--- src/rtl/acc_core.sv ---
// ---------------------------------------------------------------------------
// acc_core -- fetch/execute sequencer for the small processor.
//
// Drives the ROM address from the program counter, registers the returned
// 17-bit instruction word {op[16:15], imm[14:0]} and executes it against a
// signed, wrapping accumulator. OUT results leave on a valid/ready port.
//
// Ports
//   clk        system clock, all state updates on the rising edge
//   rst        synchronous active-high reset
//   start      begin execution (honoured only in IDLE or HALT)
//   rom_addr   ROM address, always equal to pc
//   rom_data   combinational ROM word {op, imm}
//   out_data   accumulator value emitted by OUT
//   out_tag    imm[3:0] of the OUT instruction
//   out_valid  out_data/out_tag valid
//   out_ready  consumer accepts when high together with out_valid
//   acc        current accumulator (observe)
//   busy       high in FETCH, EXEC and OUT_WAIT
//   halted     high in HALT
//
// state    | meaning
// ---------+-----------------------------------------------------------
// IDLE     | after reset, waiting for start
// FETCH    | latch rom_data at pc into ir
// EXEC     | apply the latched instruction
// OUT_WAIT | result presented, waiting for out_ready
// HALT     | self-jump seen, waiting for start to restart from 0
// ---------------------------------------------------------------------------
module acc_core #(
    parameter int ACC_W = 16,
    parameter int PC_W  = 4
) (
    input  logic             clk,
    input  logic             rst,
    input  logic             start,
    output logic [PC_W-1:0]  rom_addr,
    input  logic [16:0]      rom_data,
    output logic [ACC_W-1:0] out_data,
    output logic [3:0]       out_tag,
    output logic             out_valid,
    input  logic             out_ready,
    output logic [ACC_W-1:0] acc,
    output logic             busy,
    output logic             halted
);

    typedef enum logic [2:0] {
        S_IDLE     = 3'd0,
        S_FETCH    = 3'd1,
        S_EXEC     = 3'd2,
        S_OUT_WAIT = 3'd3,
        S_HALT     = 3'd4
    } state_t;

    localparam logic [1:0] OP_ADD = 2'd0;
    localparam logic [1:0] OP_JMP = 2'd1;
    localparam logic [1:0] OP_BNZ = 2'd2;
    localparam logic [1:0] OP_OUT = 2'd3;

    state_t             r_state;
    logic [PC_W-1:0]    r_pc;
    logic [ACC_W-1:0]   r_acc;
    logic [16:0]        r_ir;
    logic [ACC_W-1:0]   r_out_data;
    logic [3:0]         r_out_tag;
    logic               r_out_valid;

    state_t             w_state_nxt;
    logic [PC_W-1:0]    w_pc_nxt;
    logic [ACC_W-1:0]   w_acc_nxt;
    logic [16:0]        w_ir_nxt;
    logic [ACC_W-1:0]   w_out_data_nxt;
    logic [3:0]         w_out_tag_nxt;
    logic               w_out_valid_nxt;

    logic [1:0]         w_op;
    logic [14:0]        w_imm;
    logic [ACC_W-1:0]   w_imm_sext;
    logic [PC_W-1:0]    w_target;
    logic [PC_W-1:0]    w_pc_inc;

    assign w_op       = r_ir[16:15];
    assign w_imm      = r_ir[14:0];
    // Signed cast before resizing replicates imm[14] into the upper bits.
    assign w_imm_sext = ACC_W'($signed(w_imm));
    assign w_target   = w_imm[PC_W-1:0];
    assign w_pc_inc   = r_pc + PC_W'(1);

    always_ff @(posedge clk) begin
        if (rst) begin
            r_state     <= S_IDLE;
            r_pc        <= '0;
            r_acc       <= '0;
            r_ir        <= '0;
            r_out_data  <= '0;
            r_out_tag   <= '0;
            r_out_valid <= 1'b0;
        end else begin
            r_state     <= w_state_nxt;
            r_pc        <= w_pc_nxt;
            r_acc       <= w_acc_nxt;
            r_ir        <= w_ir_nxt;
            r_out_data  <= w_out_data_nxt;
            r_out_tag   <= w_out_tag_nxt;
            r_out_valid <= w_out_valid_nxt;
        end
    end

    always_comb begin
        w_state_nxt     = r_state;
        w_pc_nxt        = r_pc;
        w_acc_nxt       = r_acc;
        w_ir_nxt        = r_ir;
        w_out_data_nxt  = r_out_data;
        w_out_tag_nxt   = r_out_tag;
        w_out_valid_nxt = r_out_valid;

        unique case (r_state)
            S_IDLE: begin
                if (start) begin
                    w_state_nxt = S_FETCH;
                end
            end

            S_FETCH: begin
                w_ir_nxt    = rom_data;
                w_state_nxt = S_EXEC;
            end

            S_EXEC: begin
                w_state_nxt = S_FETCH;
                unique case (w_op)
                    OP_ADD: begin
                        w_acc_nxt = r_acc + w_imm_sext;
                        w_pc_nxt  = w_pc_inc;
                    end
                    OP_JMP: begin
                        // A jump to itself can never make progress: park in HALT.
                        if (w_target == r_pc) begin
                            w_state_nxt = S_HALT;
                        end else begin
                            w_pc_nxt = w_target;
                        end
                    end
                    OP_BNZ: begin
                        w_pc_nxt = (r_acc != '0) ? w_target : w_pc_inc;
                    end
                    OP_OUT: begin
                        // pc advances only once the consumer takes the result.
                        w_out_data_nxt  = r_acc;
                        w_out_tag_nxt   = w_imm[3:0];
                        w_out_valid_nxt = 1'b1;
                        w_state_nxt     = S_OUT_WAIT;
                    end
                    default: ;
                endcase
            end

            S_OUT_WAIT: begin
                if (out_ready) begin
                    w_out_valid_nxt = 1'b0;
                    w_pc_nxt        = w_pc_inc;
                    w_state_nxt     = S_FETCH;
                end
            end

            S_HALT: begin
                if (start) begin
                    w_pc_nxt    = '0;
                    w_acc_nxt   = '0;
                    w_state_nxt = S_FETCH;
                end
            end

            default: begin
                w_state_nxt = S_IDLE;
            end
        endcase
    end

    assign rom_addr  = r_pc;
    assign acc       = r_acc;
    assign out_data  = r_out_data;
    assign out_tag   = r_out_tag;
    assign out_valid = r_out_valid;
    assign busy      = (r_state == S_FETCH) || (r_state == S_EXEC) || (r_state == S_OUT_WAIT);
    assign halted    = (r_state == S_HALT);

endmodule
--- config.mk ---
export PLATFORM = asap7
export DESIGN_NAME = acc_core
export DESIGN_NICKNAME = d
export VERILOG_FILES = /design/src/rtl/acc_core.sv
export SDC_FILE = /design/constraint.sdc
export NUM_CORES = 1
export LEC_CHECK = 0
export BUFFER_PORTS_ARGS = -buffer_cell BUFx2_ASAP7_75t_R
export CORE_ASPECT_RATIO = 0.75
export CORE_MARGIN = 1.5
export CORE_UTILIZATION = 40
export CORNER = WC
export CTS_BUF_LIST = BUFx4_ASAP7_75t_R BUFx8_ASAP7_75t_R
export DETAILED_ROUTE_END_ITERATION = 10
export PLACE_DENSITY = 0.58
export SKIP_LAST_GASP = 1
export SYNTH_ARGS = -nofsm -noshare
export SYNTH_HDL_FRONTEND = slang
export SYNTH_SLANG_ARGS = --single-unit
--- constraint.sdc ---
# times in ps, capacitances in fF
create_clock -name clk -period 1586 [get_ports clk]
set_clock_uncertainty 20 [all_clocks]
set_input_delay 158.6 -clock clk [delete_from_list [all_inputs] [get_ports clk]]
set_output_delay 158.6 -clock clk [all_outputs]
set_load 0.5 [all_outputs]
== After elaboration in Yosys (flattened, before gate mapping) ==
Index checks and enable logic that the tools add are counted.
Storage, ports and cells
  flip-flop bits (word level): 61
  input bits: 21
  word-level logic and storage cells: 55
  output and inout bits: 43
Cells by class
  equal/unequal tests: 15
  mux-type cells: 17
  add/sub/neg operators: 2
  reductions and logical operators: 14
Operator list (number)
  16-bit two-way mux: 2
  16-bit case mux with 2 select lines: 1
  4-bit case mux with 3 select lines: 2
  16-bit adder: 1
  4-bit two-way mux: 4
  16-bit nonzero test: 1
  3-bit case mux with 4 select lines: 1
  3-bit two-way mux: 3
  3-bit by 2-bit equality test with 1-bit output (second input constant): 2
  2-bit by 1-bit != test with 1-bit output (second input constant): 3
  3-bit case mux with 2 select lines: 1
  3-bit AND reduction: 2
  5-bit AND reduction: 1
  4-bit by 1-bit adder with 4-bit output (second input constant): 1
  2-bit equality test (second input constant): 2
  4-bit equality test: 1
  2-bit != test (second input constant): 2
  4-bit by 1-bit != test with 1-bit output (second input constant): 1
  2-bit AND reduction: 2
  2-bit nonzero test: 2
  3-bit by 1-bit equality test with 1-bit output (second input constant): 1
  3-bit equality test (second input constant): 1
  3-bit logical NOT: 1
  3-bit != test (second input constant): 1
  other kinds (7): 9

== Logic depth before layout (Yosys ltp) ==
Gate-level depths: netlist (run 1).
  word-level depth: 4
  depth in mapped cells: 9
  gate-level depth less buffers: 9

== Least setup slack after synthesis (run 1) ==
Ideal clock, no wire load.
  kind: flip-flop to flip-flop
  from: reg r_ir[1]
  to: reg r_acc[12] (netlist: acc[12])
  required time: 1537.2 ps
  clock period less this slack: 559.0 ps
  path slack: 1027.0 ps
  library setup time: 28.8 ps
  path buffers: 0
  arrival: 510.2 ps
  stages on the path, launching flop included: 10
  cell sequence: DFFHQNx1 > INVx1 > FAx1 > MAJx2 > OA221x2 > AO21x1 > OA211x2 > XOR2x2 > AND3x1 > OA31x2
Between the ends
  cells in the longest elaborated chain, start to end: 3
RTL lines
  start, declared: RTL line 64  | logic [16:0] r_ir;
  start signal, assigned: RTL line 103  | r_ir <= w_ir_nxt;
  16-bit adder: RTL line 135  | w_acc_nxt = r_acc + w_imm_sext;
  16-bit two-way mux: RTL line 133  | unique case (w_op)
  16-bit case mux with 2 select lines: RTL line 119  | unique case (r_state)
  end signal, assigned: RTL line 102  | r_acc <= w_acc_nxt;
  end, declared: RTL line 63  | logic [ACC_W-1:0] r_acc;
No other way between the ends. The select of a mux whose other input is x is not followed.
A chain may end at the register's enable or synchronous reset.

== Final worst setup path (run 1) ==
  from: reg r_state[0]
  to: out halted
Between the ends
  cells in the longest elaborated chain, start to end: 1
RTL lines
  start, declared: RTL line 61  | state_t r_state;
  start signal, assigned: RTL line 100  | r_state <= w_state_nxt;
  3-bit equality test: RTL line 188  | assign halted = (r_state == S_HALT);
  end, declared: RTL line 45  | output logic halted
No other way between the ends.

==> flow_summary.json, run 1 <==
{
  "routed_via_density": 7.346,
  "irDropWorstVdd_uv": 510.3,
  "num_vias": 4283,
  "gp_congestion": 0.5481,
  "synth-warning-count": 1,
  "synthArstFlopShare_pct": 0,
  "fin_hold_ws_ps": 76.70,
  "cp_cell_sequence": "NAND2x1, NOR2x1, BUFx2",
  "post-place-cells": 567,
  "grt_max_degree": 54,
  "path_max_fanout": 12,
  "status": "finished clean",
  "worstPathRequired_ps": 1407,
  "critical_path.max_stage_delay_ps": 132,
  "critPathArrivalTime_ps": 429,
  "cts_tree": "done",
  "synthTopCellsByArea": "DFFHQNx1 30%, OA211x2 9.7%, BUFx2 8.2%",
  "synth_cell_types": 41,
  "fin_ws_ps": 978.5,
  "placementRows": 38,
  "hp-class": "flop to flop",
  "core_um2": 144.6,
  "clk_pin_slew_worst_paths_ps": 34,
  "clock_path_buffers": 2,
  "synth_top_area_cell": "DFFHQNx1",
  "hold_violations": 0,
  "routedWlPerCell_um": 2.213,
  "final_layout_size_suffix_gt1_share_pct": 42.21,
  "postCtsSetupBuffers": 0,
  "power_uw": 102.3,
  "grtUsageTotal_pct": 6.757,
  "instances_no_fill": 583,
  "htreeDepth": 3,
  "worst_pin_slew_ps": 235.7,
  "setup-tns-final_ps": 0,
  "final_antenna_net_count": 0,
  "slew-limit-headroom_pct": 26.33,
  "die_x_um": 17.13,
  "path_buf_inv": 1,
  "worstSetupPathType": "flop to output port",
  "netlist_instances": 498,
  "io_pins": 64,
  "yosysSeqAreaShare_pct": 29.68,
  "slew_viol_final": 0,
  "grt_pass1_wl_mm": 2.008,
  "yosysMostFrequentCell": "BUFx2",
  "initial_core_util_pct": 41.44,
  "cts.root.buffer_cell": "BUFx4",
  "clock_sinks": 61,
  "nets": 524,
  "numPortBuffers": 63,
  "power.leakage_nw": 837.8,
  "worstSetupEndpointType": "output port",
  "routed_wl_mm": 1.290,
  "hpwl_um": 989.4,
  "dr.pass1.iters": 2,
  "fmax_ghz": 1.646,
  "ctsHoldBuffers": 0,
  "die_y_um": 13.60,
  "drt_iter0_markers": 94,
  "gr-total-overflow": 0,
  "period_minus_slack_ps": 607.5,
  "syn-num-nets": 520,
  "start_kind": "flop",
  "syn_area_um2": 59.92,
  "syn2layout_area_growth_pct": 4.939,
  "insertion_delay_ps": 94,
  "ys_ff_latch": 61,
  "dp_worst_setup_slack_ps": 997.3,
  "setup_viol": 0,
  "grt_pass1_vias": 3762,
  "drv_cap": 0,
  "finalCritPeriodShare_pct": 38.30,
  "syn_avg_cell_area_um2": 0.1203,
  "ys.flop_type": "DFFHQNx1",
  "power_density_mw_per_mm2": 1627,
  "cp_top_family": "simple AND/OR/NAND/NOR gates",
  "synthTopCellsByCount": "67 x BUFx2, 61 x DFFHQNx1, 58 x INVx1",
  "drc": 0,
  "worst_path_max_delay_cell": "DFFHQNx1",
  "diodes": 0,
  "numCtsBuffers": 9,
  "synth_top_cell_area_share_pct": 29.68,
  "rsz0062_at_grt": "false",
  "die-area_um2": 233.0,
  "ctsResizeCount": 0
}
## worst register-to-register path: cells and delay by family, from the launching register on
family	cells	stage delay, ps
XOR/XNOR	1	56
flip-flops	1	111
buffers and inverters	1	46
AO/OA/AOI/OAI	4	192
adder cells (fa/ha/maj)	2	114
AND/OR/NAND/NOR	1	40
## final cells by class
| class | count | area [um2] |
|---|---|---|
| repair buffers | 66 | 4.811 |
| well taps | 76 | 2.216 |
| multi-input cells | 306 | 33.99 |
| inverters | 58 | 2.552 |
| clock buffers | 9 | 0.9185 |
| clock inverters | 7 | 0.6124 |
| fillers | 754 | 81.72 |
| flip-flops and latches | 61 | 17.79 |
## state kept, by name, indices dropped and copies added, names as in the netlist
register / flops
rom_addr: 4
acc: 16
out_valid: 1
r_state: 3
out_tag: 4
r_ir: 17
out_data: 16
## where the power goes
part	internal (mW)	switching (mW)	leakage [nW]
Clock	0.00978	0.0154	24.8
Sequential	0.0406	0.00550	158
Combinational	0.0162	0.0141	655
## layout by cell type (no fill, tap or decap), drive strengths merged, types with 14 or more instances in the layout
cell,instances
BUF,75
INV,65
AO21,20
NOR2,17
OR3,29
AND2,14
OA211,50
NAND2,44
DFFHQN,61
XOR2,18
## routing by layer
metal | up-vias | wire (um) | track usage [%]
M7 | - | 0 | 0
M6 | 0 | 0 | 0
M5 | 0 | 23 | 1.438
M4 | 33 | 121 | 2.545
M3 | 244 | 483 | 10.25
M2 | 2344 | 662 | 18.92
M1 | 1662 | - | -
## cell families after synthesis
logic type	share of synthesized area, %
AOI/OAI and AO/OA	24.43
DFF	29.68
adders and majority gates	2.311
and+or+nand+nor	22.17
buffers and inverters	13.60
xor gates and xnor gates	7.810
## through the flow
stage               util [%]  instance area (um2)
global route           43.49                62.88
global placement       42.43                61.35
CTS                    43.49                62.88
floorplan                  -                59.92
detailed placement     42.43                61.35
finish                 43.49                62.88
## worst paths after layout
| kind | from | to | slack (ps) | cells past startpoint |
|---|---|---|---|---|
| setup / recovery | r_state[0]$_SDFFE_PP0P_ | halted | 978 | 3 |
| hold reg to reg | out_valid$_SDFFE_PP0P_ | out_valid$_SDFFE_PP0P_ | 77 | 2 |
| hold / removal | out_valid$_SDFFE_PP0P_ | out_valid$_SDFFE_PP0P_ | 77 | 2 |
| setup reg to reg | r_ir[1]$_SDFFE_PP0P_ | acc[12]$_SDFFE_PP0P_ | 988 | 9 |
(Power assumes the default switching activity.)
==> run 2: changes to the inputs <==
Clock period 1586 ps to 638 ps, I/O delays scaled along.
==> run 2 against run 1 <==
Compared with the run above:
- non-clock buffer count up 28
- critical path type is now flop to flop
- sequential share of layout area shrank 0.89 points
- via count up 3.5%
- count of clock-buffer cells in the layout grew 1
- final cell count up 4.8%
- largest power group unchanged
- clock power is 140% higher
- critical path depth rose by 6
==> flow_summary.json, run 2 (synthesized netlist as in run 1, its figures left out) <==
{
  "status": "finished clean",
  "fin_hold_ws_ps": 7.176,
  "initial_core_util_pct": 41.44,
  "worstSetupPathType": "flop to flop",
  "worst_pin_slew_ps": 228.0,
  "routed_via_density": 7.252,
  "die_y_um": 13.60,
  "instances_no_fill": 611,
  "hp-class": "input port to flop",
  "m3_usage_pct": 10.94,
  "worstPathRequired_ps": 690,
  "grt_pass1_wl_mm": 2.071,
  "final_antenna_net_count": 0,
  "irDropWorstVdd_uv": 1031,
  "grtUsageTotal_pct": 6.941,
  "die_x_um": 17.13,
  "final_layout_size_suffix_gt1_share_pct": 45.23,
  "htreeDepth": 3,
  "setup-tns-final_ps": 0,
  "grt-busiest-layer": "M2",
  "ctsHoldBuffers": 17,
  "insertion_delay_ps": 91,
  "num_vias": 4431,
  "largest_reg_flops": 17,
  "postPlaceCellArea_um2": 62.05,
  "dr.pass1.iters": 3,
  "diodes": 0,
  "io_pins": 64,
  "core_um2": 144.6,
  "drc": 0,
  "clock_sinks": 61,
  "finalCritPeriodShare_pct": 91.01,
  "start_kind": "flop",
  "numCtsBuffers": 9,
  "period_minus_slack_ps": 580.7,
  "die-area_um2": 233.0,
  "grt_pass1_vias": 3913,
  "routed_wl_mm": 1.334,
  "m4_usage_pct": 2.463,
  "final_cell_mix": "93 x BUFx2, 61 x DFFHQNx1, 57 x INVx1, 50 x OA211x2, 44 x NAND2x1",
  "layout.cells.most_common": "BUFx2",
  "worstSetupEndpointType": "flop",
  "gr-total-overflow": 0,
  "grtUsagem2_pct": 19.18,
  "power.leakage_nw": 867.7,
  "syn2layout_area_growth_pct": 8.345,
  "slew-limit-headroom_pct": 28.75,
  "hpwl_mm": 1.033,
  "numPortBuffers": 63,
  "final_area_um2": 64.92,
  "clock_path_buffers": 2,
  "cts_tree": "done",
  "dp_worst_setup_slack_ps": 60.71,
  "num-fill-cells": 763,
  "cts.root.buffer_cell": "BUFx4",
  "ctsResizeCount": 0,
  "routedWlPerCell_um": 2.183,
  "clk_pin_slew_worst_paths_ps": 33,
  "grt_max_degree": 31,
  "fin_ws_ps": 57.34,
  "path_max_fanout": 5,
  "post-place-cells": 576,
  "largest-register": "r_ir",
  "fmax_ghz": 1.722,
  "setup_viol": 0,
  "nets": 552,
  "drt_iter0_markers": 80,
  "hold_violations": 0,
  "rsz0062_at_grt": "false",
  "power_density_mw_per_mm2": 3918,
  "drv_cap": 0,
  "postCtsSetupBuffers": 0,
  "placementRows": 38,
  "critPathArrivalTime_ps": 633,
  "layout.core_utilization_pct": 44.90,
  "power_uw": 254.4,
  "slew_viol_final": 0,
  "gp_congestion": 0.5582
}
[run 2: critical path, stage by stage (launching register included)]
cell and delay [ps]:
DFFHQNx1 105, INVx1 45, FAx1 49, MAJx2 57
OA221x2 54, AO21x1 44, OA211x2 52, XOR2x2 55
AND3x1 39, OA31x2 40
[run 2: cell type report]
type                       instances  area [um2]  area share (%)
clock inverter                     6      0.4666          0.7186
sequential                        61       17.79           27.40
multi-input combinational        306       33.99           52.35
clock buffer                      10       1.021           1.572
timing repair buffer              94       6.896           10.62
inverter                          58       2.552           3.930
tap                               76       2.216           3.413
[run 2: path summary, 6_finish.rpt]
kind | start | to | slack, ps | depth (start not counted)
worst max-delay path | acc[1]$_SDFFE_PP0P_ | acc[12]$_SDFFE_PP0P_ | 57 | 9
worst max register to register | acc[1]$_SDFFE_PP0P_ | acc[12]$_SDFFE_PP0P_ | 57 | 9
worst min register to register | rom_addr[3]$_SDFFE_PP0P_ | rom_addr[3]$_SDFFE_PP0P_ | 77 | 1
worst min-delay path | start | r_state[2]$_SDFFE_PP0P_ | 7 | 3
[run 2: layer usage]
| metal | routed length, um | up-vias |
|---|---|---|
| M1 | - | 1719 |
| M2 | 663 | 2417 |
| M3 | 517 | 268 |
| M4 | 125 | 27 |
| M5 | 26 | 0 |
| M6 | 0 | 0 |
| M7 | 0 | - |
[run 2: report_power, final]
group	internal (mW)	total, mW	switching (mW)
clock	0.0253	0.0611	0.0358
combinational	0.0421	0.0807	0.0379
sequential	0.101	0.113	0.0115
==> run 3: changes to the inputs <==
Settings changed: REMOVE_ABC_BUFFERS set to 1.
==> run 3 against run 2 <==
Compared with the run above:
- first-iteration DRC count increased by 19%
- maximum frequency about the same
- critical path depth unchanged
- highest routed layer unchanged
- critical endpoint unchanged
- critical path type unchanged
- core utilization decreased by 0.050 points
- power increased by 0.17%
- global-route usage decreased by 0.10 points
- sequential power about the same
- count of clock-buffer cells in the layout decreased by 1
- largest power group unchanged
- hold slack got worse by 2.8 ps
- sequential cell count unchanged
==> flow_summary.json, run 3 (synthesized netlist as in run 1, its figures left out) <==
{
  "initial_core_util_pct": 41.44,
  "worstPathRequired_ps": 692,
  "io_pins": 64,
  "gp_congestion": 0.5442,
  "hp-class": "input port to flop",
  "fmax_ghz": 1.721,
  "slew-limit-headroom_pct": 25.47,
  "diodes": 0,
  "nets": 551,
  "critPathArrivalTime_ps": 635,
  "final_layout_size_suffix_gt1_share_pct": 45.13,
  "clock_sinks": 61,
  "grt_pass1_vias": 3922,
  "cts.root.buffer_cell": "BUFx4",
  "slew_viol_final": 0,
  "final_antenna_net_count": 0,
  "syn2layout_area_growth_pct": 8.223,
  "status": "finished clean",
  "irDropWorstVdd_uv": 1193,
  "cts_tree": "done",
  "numPortBuffers": 63,
  "period_minus_slack_ps": 581.1,
  "grt_max_degree": 36,
  "die_x_um": 17.13,
  "core_um2": 144.6,
  "path_buf_inv": 1,
  "grt_pass1_wl_mm": 2.017,
  "power.leakage_nw": 866.8,
  "drv_cap": 0,
  "die_y_um": 13.60,
  "setup_viol": 0,
  "critical_path.max_stage_delay_ps": 105,
  "setup-tns-final_ps": 0,
  "finalCritPeriodShare_pct": 91.08,
  "placementRows": 38,
  "drc": 0,
  "clock_path_buffers": 2,
  "postCtsSetupBuffers": 0,
  "routed_via_density": 7.108,
  "insertion_delay_ps": 94,
  "hold_violations": 0,
  "routedWlPerCell_um": 2.139,
  "worstSetupEndpointType": "flop",
  "largest_reg_flops": 17,
  "worstSetupPathType": "flop to flop",
  "final_cell_mix": "93 x BUFx2, 61 x DFFHQNx1, 57 x INVx1, 50 x OA211x2, 44 x NAND2x1",
  "worst_path_max_delay_cell": "DFFHQNx1",
  "worst_pin_slew_ps": 238.5,
  "ctsResizeCount": 0,
  "gr-total-overflow": 0,
  "drt_iter0_markers": 95,
  "clk_pin_slew_worst_paths_ps": 35,
  "die-area_um2": 233.0,
  "largest-register": "r_ir",
  "layout.core_utilization_pct": 44.85,
  "cp_top_family": "compound AO/OA/AOI/OAI gates",
  "power_density_mw_per_mm2": 3929,
  "dr.pass1.iters": 4,
  "grtUsageTotal_pct": 6.836,
  "layout.cells.most_common": "BUFx2",
  "start_kind": "flop",
  "hpwl_mm": 1.005,
  "cp_cell_sequence": "INVx1, FAx1, MAJx2, OA221x2, AO21x1, OA211x2, XOR2x2, AND3x1, OA31x2",
  "numCtsBuffers": 9,
  "rsz0062_at_grt": "false",
  "htreeDepth": 3,
  "path_max_fanout": 5,
  "routed_wl_mm": 1.305,
  "ctsHoldBuffers": 20,
  "num_vias": 4336
}
run 3: changes by cell type in the layout (fill, tap and decap cells not counted), sizes merged:
cell	delta
BUF	-2
INV	+1
run 3: layer usage:
layer | part of all wire, % | GRT usage [%] | vias to the layer above | routed length (um)
M1 | - | - | 1717 | -
M2 | 48 | 17.18 | 2365 | 626
M3 | 41 | 11.68 | 206 | 531
M4 | 7.8 | 2.545 | 48 | 102
M5 | 3.4 | 2.078 | 0 | 44
M6 | 0 | 0 | 0 | 0
M7 | 0 | 0 | - | 0
run 3: final cells by class:
cell class              count  area (um2)
fillers                   778       79.75
clock buffers               9      0.9185
multi-input cells         306       33.99
well taps                  76       2.216
flip-flops and latches     61       17.79
repair buffers             93       6.780
clock inverters             7      0.6124
inverters                  58       2.552
run 3: metrics by stage:
stage	setup slack, ps	cells	area [um2]	hold WS [ps]	total power [mW]
after floorplan	76.59	425	54.31	35.12	0.1793
after global placement	73.90	574	61.86	76.15	0.1946
after detailed placement	62.38	574	61.86	76.38	0.1949
after CTS	60.42	610	64.85	2.127	0.2563
after global routing	41.32	610	64.85	0.6505	0.2642
final	56.91	610	64.85	4.359	0.2548
run 3: worst paths after layout:
kind | end | slack, ps | cells after the start | startpoint
max reg2reg | acc[12]$_SDFFE_PP0P_ | 57 | 9 | acc[1]$_SDFFE_PP0P_
max | acc[12]$_SDFFE_PP0P_ | 57 | 9 | acc[1]$_SDFFE_PP0P_
min | r_state[2]$_SDFFE_PP0P_ | 4 | 3 | start
min reg2reg | rom_addr[3]$_SDFFE_PP0P_ | 76 | 1 | rom_addr[3]$_SDFFE_PP0P_
run 3: where the power goes:
group          internal (mW)  switching (mW)
registers              0.101          0.0117
clock network         0.0243          0.0374
logic                 0.0423          0.0373
total                  0.167          0.0864
run 3: worst reg2reg max path, stage delays in order (launching register included):
cell and delay [ps]:
DFFHQNx1 105, INVx1 48, FAx1 48, MAJx2 56, OA221x2 53, AO21x1 44, OA211x2 53, XOR2x2 55
AND3x1 40, OA31x2 40
